===== src/rtl/switch_allocator.sv =====
// Per-output wormhole switch allocator for a 5-port mesh router.
// Each output arbitrates round-robin among requesting inputs, locks to the
// winning input until its tail flit passes, and gates every grant on
// downstream credit. Grants are combinational; all state is registered.
module switch_allocator #(
  parameter int unsigned NPORTS    = 5,
  parameter int unsigned BUF_DEPTH = 4,
  parameter int unsigned CW        = 3
) (
  input  logic                   clk,
  input  logic                   rst,
  input  logic [NPORTS-1:0]      req_valid_i,
  input  logic [3*NPORTS-1:0]    req_dest_i,
  input  logic [NPORTS-1:0]      req_tail_i,
  input  logic [NPORTS-1:0]      credit_inc_i,
  output logic [NPORTS-1:0]      grant_o,
  output logic [NPORTS-1:0]      out_valid_o,
  output logic [3*NPORTS-1:0]    out_sel_o,
  output logic [CW*NPORTS-1:0]   credit_cnt_o,
  output logic                   credit_err_o
);

  typedef enum logic {StIdle, StLocked} state_e;

  state_e        state_q  [NPORTS];
  logic [2:0]    owner_q  [NPORTS];
  logic [2:0]    rr_ptr_q [NPORTS];
  logic [CW-1:0] credit_q [NPORTS];
  logic          err_q;

  logic [2:0]        dest    [NPORTS];
  logic [2:0]        winner  [NPORTS];
  logic [NPORTS-1:0] granted;

  // Unpack the per-input destination fields.
  always_comb begin
    for (int i = 0; i < NPORTS; i++) begin
      dest[i] = req_dest_i[3*i +: 3];
    end
  end

  // Per-output arbitration: locked outputs serve only their owner, idle
  // outputs search round-robin from rr_ptr. No credit means no grant.
  always_comb begin
    int idx;
    granted = '0;
    idx     = 0;
    for (int o = 0; o < NPORTS; o++) begin
      winner[o] = 3'd0;
      if (credit_q[o] != '0) begin
        if (state_q[o] == StLocked) begin
          if (req_valid_i[owner_q[o]] && (dest[owner_q[o]] == 3'(o))) begin
            granted[o] = 1'b1;
            winner[o]  = owner_q[o];
          end
        end else begin
          for (int k = 0; k < NPORTS; k++) begin
            idx = int'(rr_ptr_q[o]) + k;
            if (idx >= int'(NPORTS)) idx = idx - int'(NPORTS);
            if (!granted[o] && req_valid_i[idx] && (dest[idx] == 3'(o))) begin
              granted[o] = 1'b1;
              winner[o]  = 3'(idx);
            end
          end
        end
      end
    end
  end

  // Drive crossbar select, output valid and input pops; all silent in reset.
  always_comb begin
    grant_o     = '0;
    out_valid_o = '0;
    out_sel_o   = '0;
    if (!rst) begin
      for (int o = 0; o < NPORTS; o++) begin
        out_valid_o[o] = granted[o];
        if (granted[o]) out_sel_o[3*o +: 3] = winner[o];
        for (int i = 0; i < NPORTS; i++) begin
          if (granted[o] && (winner[o] == 3'(i))) grant_o[i] = 1'b1;
        end
      end
    end
  end

  // Pack credit counters and the sticky error flag.
  always_comb begin
    for (int o = 0; o < NPORTS; o++) begin
      credit_cnt_o[CW*o +: CW] = credit_q[o];
    end
    credit_err_o = err_q;
  end

  // Lock FSM, round-robin pointer and credit counter per output.
  always_ff @(posedge clk) begin
    if (rst) begin
      for (int o = 0; o < NPORTS; o++) begin
        state_q[o]  <= StIdle;
        owner_q[o]  <= 3'd0;
        rr_ptr_q[o] <= 3'd0;
        credit_q[o] <= CW'(BUF_DEPTH);
      end
      err_q <= 1'b0;
    end else begin
      for (int o = 0; o < NPORTS; o++) begin
        if (granted[o]) begin
          if (state_q[o] == StIdle) begin
            rr_ptr_q[o] <= (winner[o] == 3'(NPORTS - 1)) ? 3'd0 : winner[o] + 3'd1;
            // A head flit that is also a tail leaves the output free.
            if (!req_tail_i[winner[o]]) begin
              state_q[o] <= StLocked;
              owner_q[o] <= winner[o];
            end
          end else if (req_tail_i[winner[o]]) begin
            state_q[o] <= StIdle;
          end
        end

        if (granted[o] && !credit_inc_i[o]) begin
          credit_q[o] <= credit_q[o] - CW'(1);
        end else if (!granted[o] && credit_inc_i[o]) begin
          if (credit_q[o] == CW'(BUF_DEPTH)) begin
            err_q <= 1'b1;
          end else begin
            credit_q[o] <= credit_q[o] + CW'(1);
          end
        end
      end
    end
  end

endmodule


===== config.mk =====
export PLATFORM = ihp-sg13g2
export DESIGN_NAME = switch_allocator
export DESIGN_NICKNAME = d
export VERILOG_FILES = /design/src/rtl/switch_allocator.sv
export SDC_FILE = /design/constraint.sdc
export NUM_CORES = 1
export LEC_CHECK = 0
export BUFFER_PORTS_ARGS = -buffer_cell sg13g2_buf_4
export CORE_MARGIN = 17
export CORE_UTILIZATION = 62
export DETAILED_ROUTE_END_ITERATION = 10
export PLACE_DENSITY = 0.92
export SLEW_MARGIN = 20
export SYNTH_ARGS = -nofsm -noshare
export SYNTH_HDL_FRONTEND = slang
export SYNTH_SLANG_ARGS = --single-unit

===== constraint.sdc =====
create_clock -name clk -period 3.9 [get_ports clk]
set_input_delay 0.585 -clock clk [delete_from_list [all_inputs] [get_ports clk]]
set_output_delay 0.585 -clock clk [all_outputs]
set_load 0.05 [all_outputs]

* Word-level counts from Yosys, hierarchy flattened
Memories as Yosys holds them, arrays and structs flattened.
Index checks and enable logic that the tools add are counted.
** Storage, ports and cells
- Register bits after elaboration :: 1
- Memories :: 4
- Bits in writable memories :: 50
- Word-level logic and storage cells :: 971
- Output and inout bits :: 41
** Operators by class
- Bitwise gates (word level) :: 60
- Reductions and logical operators :: 131
- Add/sub/neg operators :: 60
- Equality and inequality tests :: 49
- Order comparisons :: 90
- Multiplexer cells :: 576
** Memories
- credit_q :: words 5, bits a word 3, read ports 5, clocked after Yosys merged registers in 0, wr ports 5, line 28 : logic [CW-1:0] credit_q [NPORTS];
- owner_q :: words 5, bits a word 3, read ports 5, clocked after Yosys merged registers in 0, wr ports 5, line 26 : logic [2:0] owner_q [NPORTS];
- rr_ptr_q :: words 5, bits a word 3, read ports 5, clocked after Yosys merged registers in 0, wr ports 5, line 27 : logic [2:0] rr_ptr_q [NPORTS];
- state_q :: words 5, bits a word 1, read ports 5, clocked after Yosys merged registers in 0, wr ports 5, line 25 : state_e state_q [NPORTS];
** Operators by type and width (number)
- 32-bit 2-to-1 mux :: 75
- 32-bit by 4-bit >= comparator with 1-bit output (second input constant) :: 25
- 32-bit by 5-bit less-than comparator with 1-bit output (second input constant) :: 25
- 32-bit NOT :: 25
- 3-bit 2-to-1 mux :: 130
- 1-bit 2-to-1 mux :: 303
- 3-bit binary-select mux with 3-bit select :: 30
- 1-bit binary-select mux with 3-bit select :: 35
- 4-bit by 3-bit subtractor with 5-bit output (second input constant) :: 20
- 1-bit logical AND :: 85
- 4-bit by 3-bit >= comparator with 1-bit output (second input constant) :: 20
- 3-bit by 2-bit == test with 1-bit output (second input constant) :: 22
- 3-bit == test (second input constant) :: 16
- 3-bit by 2-bit adder with 4-bit output (second input constant) :: 10
- 3-bit by 4-bit less-than comparator with 1-bit output (second input constant) :: 10
- 3-bit by 1-bit == test with 1-bit output (second input constant) :: 11
- 3-bit zero test :: 11
- 3-bit by 1-bit adder with 3-bit output (second input constant) :: 10
- 1-bit zero test :: 30
- 1-bit bitwise OR :: 30
- 3-bit by 1-bit adder with 4-bit output (second input constant) :: 5
- 3-bit by 3-bit adder with 4-bit output (second input constant) :: 5
- 4-bit >= comparator (second input constant) :: 5
- 3-bit NOT with 4-bit output :: 5
- other kinds (6) :: 23

* Logic depth before layout (Yosys ltp)
Gate-level depths: netlist of the first run.
- Depth after elaboration :: 54
- Gate-level depth with buffers :: 18

* Worst setup path before layout of the first run
Ideal clock, no wire load.
- Path type :: input port to output port
- Start point :: input port req_dest_i[6]
- End point :: output port grant_o[0]
- Required time :: 3.315 ns
- Slack :: 0.798 ns
- Arrival :: 2.517 ns
- Stages :: 14
- Path through :: buf_4 -> nand2b_2 -> buf_8 -> o21ai_1 -> a22oi_1 -> a221oi_1 -> a221oi_1 -> a221oi_1 -> nand2_1 -> o21ai_1 -> and4_1 -> a21oi_1 -> and3_1 -> a21oi_1
** Between the ends
- Cells in the longest elaborated chain, start to end :: 40
- Elaborated cells on any way between the ends :: 326
- Those cells by class :: eq/ne: 24; mux: 216; reduce/logical: 86
** RTL lines
- from (decl) :: line 13 : input logic [3*NPORTS-1:0] req_dest_i,
- 3-bit binary-select mux with 3-bit select :: line 60 : if (!granted[o] && req_valid_i[idx] && (dest[idx] == 3'(o))) begin
- 3-bit 2-to-1 mux (not written as such) (2 in a row) :: line 60
- 3-bit zero test :: line 60
- 1-bit logical AND :: line 60
- 1-bit 2-to-1 mux :: line 60
- 1-bit 2-to-1 mux :: line 51 : if (state_q[o] == StLocked) begin
- 1-bit 2-to-1 mux :: line 50 : if (credit_q[o] != '0) begin
- 1-bit zero test :: line 60
- (+20 left out)
- 3-bit 2-to-1 mux :: line 60
- 3-bit 2-to-1 mux :: line 51
- 3-bit 2-to-1 mux :: line 50
- 3-bit zero test :: line 80 : if (granted[o] && (winner[o] == 3'(i))) grant_o[i] = 1'b1;
- 1-bit logical AND :: line 80
- 1-bit 2-to-1 mux (4 in a row) :: line 80
- 1-bit 2-to-1 mux (*) :: line 80
- 5-bit 2-to-1 mux (*) :: line 75 : if (!rst) begin
- to (decl) :: line 16 : output logic [NPORTS-1:0] grant_o,
Every way passes the cells marked *; elsewhere a longest branch is shown, timed or not. The select of a mux whose other input is x is not followed.

* Worst setup path after layout of the first run
- Start point :: input port req_valid_i[1]
- End point :: output port grant_o[3]
** Between the ends
- Cells in the longest elaborated chain, start to end :: 39
- Elaborated cells on any way between the ends :: 291
- Those cells by class :: eq/ne: 5; mux: 211; reduce/logical: 75
** RTL lines
- from (decl) :: line 12 : input logic [NPORTS-1:0] req_valid_i,
- 1-bit binary-select mux with 3-bit select :: line 60
- 1-bit 2-to-1 mux (not written as such) (2 in a row) :: line 60
- 1-bit logical AND :: line 60
- 1-bit 2-to-1 mux :: line 60
- 1-bit 2-to-1 mux :: line 51
- 1-bit 2-to-1 mux :: line 50
- 1-bit zero test :: line 60
- 1-bit logical AND (2 in a row) :: line 60
- (+18 left out)
- 3-bit 2-to-1 mux :: line 60
- 3-bit 2-to-1 mux :: line 51
- 3-bit 2-to-1 mux :: line 50
- 3-bit by 2-bit == test with 1-bit output :: line 80
- 1-bit logical AND :: line 80
- 1-bit 2-to-1 mux (4 in a row) :: line 80
- 1-bit 2-to-1 mux (*) :: line 80
- 5-bit 2-to-1 mux (*) :: line 75
Marks and branches as above.

==> results of run 1 <==
## cell families after synthesis
family          share of synthesized area, %
simple gates                           44.44
compound gates                         22.27
buf+inv                                11.09
flops                                  15.79
mux                                    4.530
xor+xnor                               1.835
other cells                          0.04587
## worst max-delay path, stage by stage
cell and delay, ps:
buf_4 70, buf_1 200, nor2b_2 200, buf_1 210, a21oi_1 110, nor4_1 260
a21o_1 180, nor4_1 70, a221oi_1 410, nor2_1 230, nand2b_1 100, nand2_1 90
nor3_1 120, a21oi_1 100, buf_4 120
## state kept, by name, summed over array words and instances (netlist names)
register / cells
credit_err_o: 1
credit_q: 15
owner_q: 15
rr_ptr_q: 15
state_q: 5
## per-stage QoR
stage               utilization, %  instances  power (mW)  setup WS [ps]
finish                       67.66       1501       5.037          242.5
detailed placement           66.69       1487       4.623          335.7
global route                 67.66       1501       5.343          106.5
global placement             66.69       1487       4.514          442.2
floorplan                        -       1460       3.863          798.1
CTS                          67.66       1501       4.943          330.3
## final timing paths
kind                                   end  depth (start not counted)                           from
min          rr_ptr_q[0][12]$_SDFFCE_PP0P_                          2  rr_ptr_q[0][12]$_SDFFCE_PP0P_
min reg2reg  rr_ptr_q[0][12]$_SDFFCE_PP0P_                          2  rr_ptr_q[0][12]$_SDFFCE_PP0P_
max                             grant_o[3]                         15                 req_valid_i[1]
max reg2reg    owner_q[0][7]$_SDFFCE_PN0P_                         14   rr_ptr_q[0][6]$_SDFFCE_PP0P_
## power groups by stage
| stage | clock network (mW) | logic, mW | registers [mW] |
|---|---|---|---|
| after floorplan | 0 | 2.75 | 1.11 |
| after global placement | 0 | 3.39 | 1.12 |
| after detailed placement | 0 | 3.49 | 1.13 |
| after CTS | 0.314 | 3.51 | 1.12 |
| after global routing | 0.331 | 3.87 | 1.15 |
| final | 0.309 | 3.60 | 1.13 |
## cells in the final DEF, fill, tap and decap left out, types with 26 or more instances in the layout
cell type	count
a22oi_1	37
inv_1	46
a21oi_1	99
buf_1	103
nand2_1	129
nor2_1	147
o21ai_1	132
or2_1	31
and2_1	41
a221oi_1	43
nor3_1	76
a21o_1	26
nand2b_1	51
buf_4	72
nor4_1	41
mux2_1	29
nor2b_1	53
nand4_1	31
nand3_1	69
dfrbpq_1	51
tiehi	51
## cells in the mapped netlist (all sizes together), types with 4 or more instances
cell type / n
nor2b: 61
inv: 43
nand2: 134
mux4: 5
buf: 149
xor2: 9
and4: 10
or4: 12
nand3: 69
xnor2: 11
mux2: 29
nor4: 43
a21o: 27
dfrbpq: 51
nand4: 31
or2: 31
and3: 21
and2: 41
or3: 4
a21oi: 103
o21ai: 132
a221oi: 43
nor2: 156
nor3: 78
nand2b: 56
nand3b: 23
a22oi: 37
## metal layers
| metal | up-vias | share of wire (%) | track usage [%] |
|---|---|---|---|
| Metal1 | 5148 | - | - |
| Metal2 | 5057 | 39 | 33.21 |
| Metal3 | 949 | 48 | 24.51 |
| Metal4 | 59 | 12 | 1.245 |
| Metal5 | - | 0.86 | 0 |
## layout make-up
class,instances,area [um2],share of cell area (%)
sequential,51,2498,14.95
tie,51,370.1,2.215
clock buffer,9,212.3,1.270
inverter,43,237.7,1.422
multi-input combinational,1166,11560,69.20
clock inverter,5,27.22,0.1629
timing repair buffer,176,1802,10.78
==> reports/qor.yml, run 1 <==
vias: 11210
grt_use_total_pct: 14.49
vias_per_cell: 7.470
firstDrtPassIters: 5
p_clk_share_pct: 6.1
grt_pass1_wl_um: 64920
cts_max_level: 3
postSynthCellCount: 1410
placed_cell_area_mm2: 0.01647
cts_hold_buffers: 0
first_iter_violations: 1206
rsz0062_at_grt: "false"
p_leak_nw: 576.7
start_kind: "input pin"
antenna_left: 0
status: "complete, no violations"
crit_fanout: 8
cts.sink_count: 51
wl_metal4_um: 5083
syn_avg_cell_area_um2: 11.22
cts_made_buffers: 9
cts_setup_buffers: 0
wirelength_um: 41380
crit_type: "in -> out"
start_util_pct: 64.07
internal_power_mw: 2.480
die_w_um: 193.8
die_height_um: 193.8
slew_violations: 0
fillerInstances: 1334
synth_ff_type: "dfrbpq_1"
setup_viol: 0
drive_gt1_share_pct: 7.995
area_delta_synth_final_pct: 5.607
nWellTaps: 0
peakVddDrop_v: 0.005311
dpl.hpwl_um: 33940
port_buffers: 72
ys_warn_count: 1
rrSetupSlack_ps: 1020
grt_pass1_vias: 10460
coreArea_mm2: 0.02470
place_congestion: 0.5612
cts-root-buf: "buf_8"
critPathArrivalTime_ps: 3070
p_sw_share_pct: 50.76
clock-skew-final_ps: 4.302
yosysSeqAreaShare_pct: 15.79
hold_viol_final: 0
fin_area_mm2: 0.01671
crit_required_ps: 3310
ios: 73
die-area_mm2: 0.03754
finalNetCount: 1530
end_kind: "output pin"
final.min_clock_period_ps: 3657
pwr_density_cell_mw_per_mm2: 301.4
synth.largest_area_cell: "dfrbpq_1"
seq_power_share_pct: 22.4
remaining_drc_errors: 0
drv_fanout: 0
p_sw_mw: 2.557
diodes: 0
ctsResizeCount: 0
path_clk_slew_ps: 30
synth_area_mm2: 0.01582
cts_tree: "done"
overflow: 0
ys_ff_latch: 51
pwr-share-comb_pct: 71.4
cts.path.max_buffers: 2
ys_types: 40
setup_tns_ps: 0
drt-metal2-wl_um: 16230
worstMarginPinSlew_ps: 472.5
hold_slack_ps: 317.7
min_path_type: "reg -> reg"
clk_latency_ps: 180
maxSlewHeadroom_pct: 81.15
fin_crit_sh_pct: 93.78
timing.fmax_mhz: 273.4
num_rows: 41
synth_area_leaders: "dfrbpq_1, o21ai_1, nor2_1, nand2_1, a21oi_1"
maxCapViolCount: 0
wl_metal3_um: 19710
antenna_found_initial: 0
synth_top_area_share_pct: 15.79
wire_per_inst_um: 27.57
grt_max_degree: 9
No activity file was read; power rests on OpenSTA's default activity.
==> inputs of run 2 (changes only) <==
==> constraint.sdc (replaced) <==
create_clock -name clk -period 3.9 [get_ports clk]
set_input_delay 0.585 -clock clk [delete_from_list [all_inputs] [get_ports clk]]
set_output_delay 0.585 -clock clk [all_outputs]
set_load 0.01 [all_outputs]
==> reports/qor.yml, run 2 (synthesized netlist as in run 1, its figures left out) <==
crit_start: "req_valid_i[4]"
cts-root-buf: "buf_8"
top_regs: "credit_q x15, owner_q x15, rr_ptr_q x15"
fin_area_mm2: 0.01671  # about the same
r2r_cells: 13  # -1
maxCapViolCount: 0  # unchanged
hold_slack_ps: 318.9  # +1.181 ps
path_delay_family: "simple AND/OR/NAND/NOR gates"
wire_per_inst_um: 27.89  # +1.2%
path_depth: 14  # -1
rsz0062_at_grt: "false"
diodes: 0  # unchanged
wl_metal4_um: 5316  # +4.6%
crit_type: "in -> out"
antenna_left: 0  # unchanged
cts.sink_count: 51  # unchanged
cp_slowest_stage_delay_ps: 390  # -20 ps
num_rows: 41  # unchanged
wl_metal3_um: 19590  # -0.59%
cts_made_buffers: 9  # unchanged
pwr_density_cell_mw_per_mm2: 286.1  # -5.1%
grt_use_total_pct: 14.62  # +0.12 points
overflow: 0  # unchanged
place_congestion: 0.6103  # +8.7%
path_buf_inv: 3  # -1
antenna_found_initial: 0  # unchanged
vias: 11190  # -0.19%
critPathArrivalTime_ps: 3030  # -40 ps
r2r_start: "rr_ptr_q[0][8]$_SDFFCE_PP0P_"
rrSetupSlack_ps: 900  # -120 ps
end_kind: "output pin"
final.min_clock_period_ps: 3617  # -40.50 ps
finalNetCount: 1530  # unchanged
drt-metal2-wl_um: 16470  # +1.5%
ios: 73  # unchanged
placed_cell_area_mm2: 0.01647  # about the same
start_kind: "input pin"
dpl.hpwl_um: 34330  # +1.1%
nWellTaps: 0  # unchanged
final_common_cell: "nor2_1"
hold_viol_final: 0  # unchanged
status: "complete, no violations"
worst_slack_ps: 283.0  # +40.50 ps
worstMarginPinSlew_ps: 497.1  # +24.55 ps
maxSlewHeadroom_pct: 80.18  # -0.98 points
clk_latency_ps: 180  # about the same
crit_fanout: 7  # -1
area_delta_synth_final_pct: 5.596  # about the same
grt_pass1_vias: 10450  # -0.076%
peakVddDrop_v: 0.003717  # -30%
finalPower_mw: 4.780  # -5.1%
port_buffers: 72  # unchanged
path_cells: "buf_4 > buf_1 > nand2b_1 > nor2_1 > a221oi_1 > and4_1 > or4_1 > a221oi_1 > nor2_2 > a21oi_1 > nand3_1 > and3_1 > a21oi_1 > buf_4"
wirelength_um: 41870  # +1.2%
slew_violations: 0  # unchanged
vias_per_cell: 7.456  # -0.19%
setup_tns_ps: 0  # unchanged
preCtsSetupSlack_ps: 382.2  # +46.53 ps
firstDrtPassIters: 5  # unchanged
min_path_type: "reg -> reg"
path_clk_slew_ps: 30  # about the same
drv_fanout: 0  # unchanged
coreArea_mm2: 0.02470  # unchanged
drive_gt1_share_pct: 7.928  # -0.067 points
clock-skew-final_ps: 1.963  # -2.339 ps
remaining_drc_errors: 0  # unchanged
die_w_um: 193.8  # unchanged
cts.path.max_buffers: 2  # unchanged
grt_pass1_wl_um: 65210  # +0.45%
timing.fmax_mhz: 276.5  # +1.1%
layout_common_cells: "nor2_1, o21ai_1, nand2_1, buf_1, a21oi_1"
die-area_mm2: 0.03754  # unchanged
die_height_um: 193.8  # unchanged
crit_required_ps: 3310  # about the same
ctsResizeCount: 0  # unchanged
grt_max_degree: 9  # unchanged
start_util_pct: 64.07  # unchanged
cts_tree: "done"
endpoint: "grant_o[0]"
cts_setup_buffers: 0  # unchanged
fin_crit_sh_pct: 92.74  # -1.0 points
first_iter_violations: 1165  # -3.4%
regToRegEndpoint: "owner_q[0][7]$_SDFFCE_PN0P_"
cts_hold_buffers: 0  # unchanged
setup_viol: 0  # unchanged
p_leak_nw: 575.0  # -0.29%
slowest_stage: "a221oi_1"
cts_max_level: 3  # unchanged
run 2: power breakdown:
part           internal (mW)  switching [mW]
clock                  0.174           0.136
combinational           1.33            2.01
sequential             0.966           0.164
total                   2.47            2.31
run 2: tightest hold or removal path, stage by stage, from the launching register on:
cell and delay (ps):
dfrbpq_1 200, nand2_1 40, o21ai_1 40
run 2: area by class of cell:
class | count | area (um2)
inverter | 43 | 237.7
multi-input combinational | 1166 | 11560
tie | 51 | 370.1
clock inverter | 5 | 27.22
clock buffer | 9 | 212.3
sequential | 51 | 2498
timing repair buffer | 176 | 1800
fill | 1343 | 7989
run 2: through the flow:
step	instances	util (%)
final	1501	67.65
after global routing	1501	67.65
after CTS	1501	67.65
after detailed placement	1487	66.68
after global placement	1487	66.68
after floorplan	1460	-
run 2: worst min-delay path by stage:
stage / end / start / cells after the start
finish: rr_ptr_q[0][12]$_SDFFCE_PP0P_ / rr_ptr_q[0][12]$_SDFFCE_PP0P_ / 2
global route: rr_ptr_q[0][12]$_SDFFCE_PP0P_ / rr_ptr_q[0][12]$_SDFFCE_PP0P_ / 2
CTS: rr_ptr_q[0][12]$_SDFFCE_PP0P_ / rr_ptr_q[0][12]$_SDFFCE_PP0P_ / 2
detailed placement: rr_ptr_q[0][12]$_SDFFCE_PP0P_ / rr_ptr_q[0][12]$_SDFFCE_PP0P_ / 2
global placement: rr_ptr_q[0][12]$_SDFFCE_PP0P_ / rr_ptr_q[0][12]$_SDFFCE_PP0P_ / 2
floorplan: owner_q[0][1]$_SDFFCE_PN0P_ / owner_q[0][1]$_SDFFCE_PN0P_ / 2
run 2: metal layers:
metal / vias up / track usage (%) / share of wire (%)
Metal4: 54 / 1.897 / 13
Metal5: - / 0.1416 / 1.2
Metal2: 5064 / 33.19 / 39
Metal3: 933 / 24.32 / 47
Metal1: 5141 / - / -
==> inputs of run 3 (changes only) <==
--- a/config.mk
+++ b/config.mk
@@ -5,11 +5,11 @@
 export SDC_FILE = /design/constraint.sdc
 export NUM_CORES = 1
 export LEC_CHECK = 0
-export BUFFER_PORTS_ARGS = -buffer_cell sg13g2_buf_4
 export CORE_MARGIN = 17
 export CORE_UTILIZATION = 62
 export DETAILED_ROUTE_END_ITERATION = 10
-export PLACE_DENSITY = 0.92
+export DONT_BUFFER_PORTS = 1
+export PLACE_DENSITY = 0.89
 export SLEW_MARGIN = 20
 export SYNTH_ARGS = -nofsm -noshare
 export SYNTH_HDL_FRONTEND = slang
==> reports/qor.yml, run 3 (synthesized netlist as in run 1, its figures left out) <==
status: "complete, no violations"
ctsResizeCount: 0  # unchanged
diodes: 0  # unchanged
cts_max_level: 3  # unchanged
maxCapViolCount: 0  # unchanged
crit_fanout: 8  # +1
cts-root-buf: "buf_8"
placed_cell_area_mm2: 0.01520  # -7.7%
cts_hold_buffers: 0  # unchanged
peakVddDrop_v: 0.01703  # +360%
crit_start: "req_dest_i[6]"
num_rows: 41  # unchanged
fillerInstances: 1436  # +6.9%
die_w_um: 193.8  # unchanged
drt-metal2-wl_um: 16020  # -2.7%
min_path_type: "reg -> reg"
final_common_cell: "nor2_1"
wl_metal4_um: 4772  # -10%
final_util_pct: 62.51  # -5.1 points
p_sw_share_pct: 49.27  # +1.0 points
area_delta_synth_final_pct: -2.431
grt_pass1_wl_um: 64500  # -1.1%
antenna_left: 0  # unchanged
p_clk_share_pct: 6.8  # +0.3 points
antenna_found_initial: 0  # unchanged
regArea_mm2: 0.002498  # unchanged
end_kind: "output pin"
timing.fmax_mhz: 289.9  # +4.8%
path_clk_slew_ps: 30  # about the same
grt_pass1_vias: 9919  # -5.1%
place_congestion: 0.6113  # +0.16%
finalNetCount: 1427  # -6.7%
min_from: "owner_q[0][2]$_SDFFCE_PN0P_"
fin_crit_sh_pct: 88.46  # -4.3 points
port_buffers: 0  # -100%
clock-skew-final_ps: 3.010  # +1.046 ps
top_regs: "credit_q x15, owner_q x15, rr_ptr_q x15"
seq_power_share_pct: 25.4  # +1.7 points
r2r_cells: 13  # unchanged
first_iter_violations: 1146  # -1.6%
vias: 10730  # -4.1%
maxSlewHeadroom_pct: 81.65  # +1.5 points
cts_made_buffers: 9  # unchanged
internal_power_mw: 2.285  # -7.6%
final.min_clock_period_ps: 3450  # -167.1 ps
wl_metal3_um: 20180  # +3.0%
layout_common_cells: "nor2_1, o21ai_1, nand2_1, a21oi_1, nor3_1"
rrSetupSlack_ps: 930  # +30 ps
pwr_density_cell_mw_per_mm2: 291.9  # +2.0%
setup_viol: 0  # unchanged
hold_viol_final: 0  # unchanged
wire_per_inst_um: 29.61  # +6.2%
coreArea_mm2: 0.02470  # unchanged
p_leak_nw: 626.3  # +8.9%
ios: 73  # unchanged
worstMarginPinSlew_ps: 460.1  # -36.95 ps
whs_endpoint: "owner_q[0][2]$_SDFFCE_PN0P_"
cts_tree: "done"
overflow: 0  # unchanged
dpl.hpwl_um: 33050  # -3.7%
fin_area_mm2: 0.01544  # -7.6%
clk_latency_ps: 180  # about the same
start_util_pct: 64.07  # unchanged
firstDrtPassIters: 5  # unchanged
grt_use_total_pct: 14.44  # -0.18 points
start_kind: "input pin"
rsz0062_at_grt: "false"
setup_tns_ps: 0  # unchanged
worstHoldPathCells: 1  # -1
wirelength_um: 41400  # -1.1%
hold_slack_ps: 344.8  # +25.89 ps
drv_fanout: 0  # unchanged
crit_type: "in -> out"
multi_input_area_mm2: 0.01156  # unchanged
die-area_mm2: 0.03754  # unchanged
placed_cells: 1384  # -6.9%
maxUsedRoutingLayer: "Metal5"
grt_max_degree: 64  # +55
cts_setup_buffers: 0  # unchanged
remaining_drc_errors: 0  # unchanged
critPathArrivalTime_ps: 2860  # -170 ps
die_height_um: 193.8  # unchanged
p_sw_mw: 2.220  # -3.7%
regToRegEndpoint: "owner_q[0][7]$_SDFFCE_PN0P_"
nWellTaps: 0  # unchanged
cts.path.max_buffers: 2  # unchanged
slew_violations: 0  # unchanged
vias_per_cell: 7.675  # +2.9%
drive_gt1_share_pct: 3.362  # -4.6 points
r2r_start: "rr_ptr_q[0][8]$_SDFFCE_PP0P_"
crit_required_ps: 3310  # about the same
pwr-share-comb_pct: 67.8  # -2.1 points
final_cells: 1398  # -6.9%
cts.sink_count: 51  # unchanged
-- run 3: cell types whose count changed in the layout (fill, tap and decap cells not counted) --
cell	change
buf_1	-31
buf_4	-72
-- run 3: worst max-delay path by stage --
stage,endpoint,cells past startpoint,slack [ps]
global route,grant_o[0],13,210
global placement,grant_o[0],13,680
CTS,grant_o[0],13,530
finish,grant_o[0],13,450
floorplan,grant_o[0],14,1030
detailed placement,grant_o[0],13,520
-- run 3: critical path, cell delays in order --
cell      delay [ps]
nand2b_2         150
buf_1            190
o21ai_1          130
a22oi_1          100
a221oi_1         340
a221oi_1         220
a221oi_1         340
nand2_1          140
o21ai_1          160
and4_1           200
a21oi_1           60
and3_1           110
a21oi_1          140
-- run 3: per-layer routing --
metal	up-vias	GRT usage, %
Metal1	4943	-
Metal2	4829	32.40
Metal3	894	25.34
Metal4	64	0.7351
Metal5	-	0
-- run 3: layout make-up --
| cell class | instances | area share, % |
|---|---|---|
| inverters | 43 | 1.540 |
| repair buffers | 73 | 3.432 |
| clock buffers | 9 | 1.375 |
| multi-input cells | 1166 | 74.90 |
| flip-flops and latches | 51 | 16.18 |
| tie cells | 51 | 2.397 |
| clock inverters | 5 | 0.1763 |
-- run 3: per-stage QoR --
stage | setup slack, ps | power [mW]
2_1_floorplan | 1031 | 3.601
3_3_place_gp | 676.7 | 3.993
3_5_place_dp | 521.2 | 4.085
4_1_cts | 528.7 | 4.404
5_1_grt | 208.4 | 4.799
6_report | 450.1 | 4.506
-- run 3: power by group through the flow --
stage	combinational [mW]	clock, mW	sequential (mW)
finish	3.05	0.308	1.14
global route	3.31	0.330	1.16
CTS	2.95	0.313	1.14
detailed placement	2.94	0	1.15
global placement	2.85	0	1.14
floorplan	2.57	0	1.03
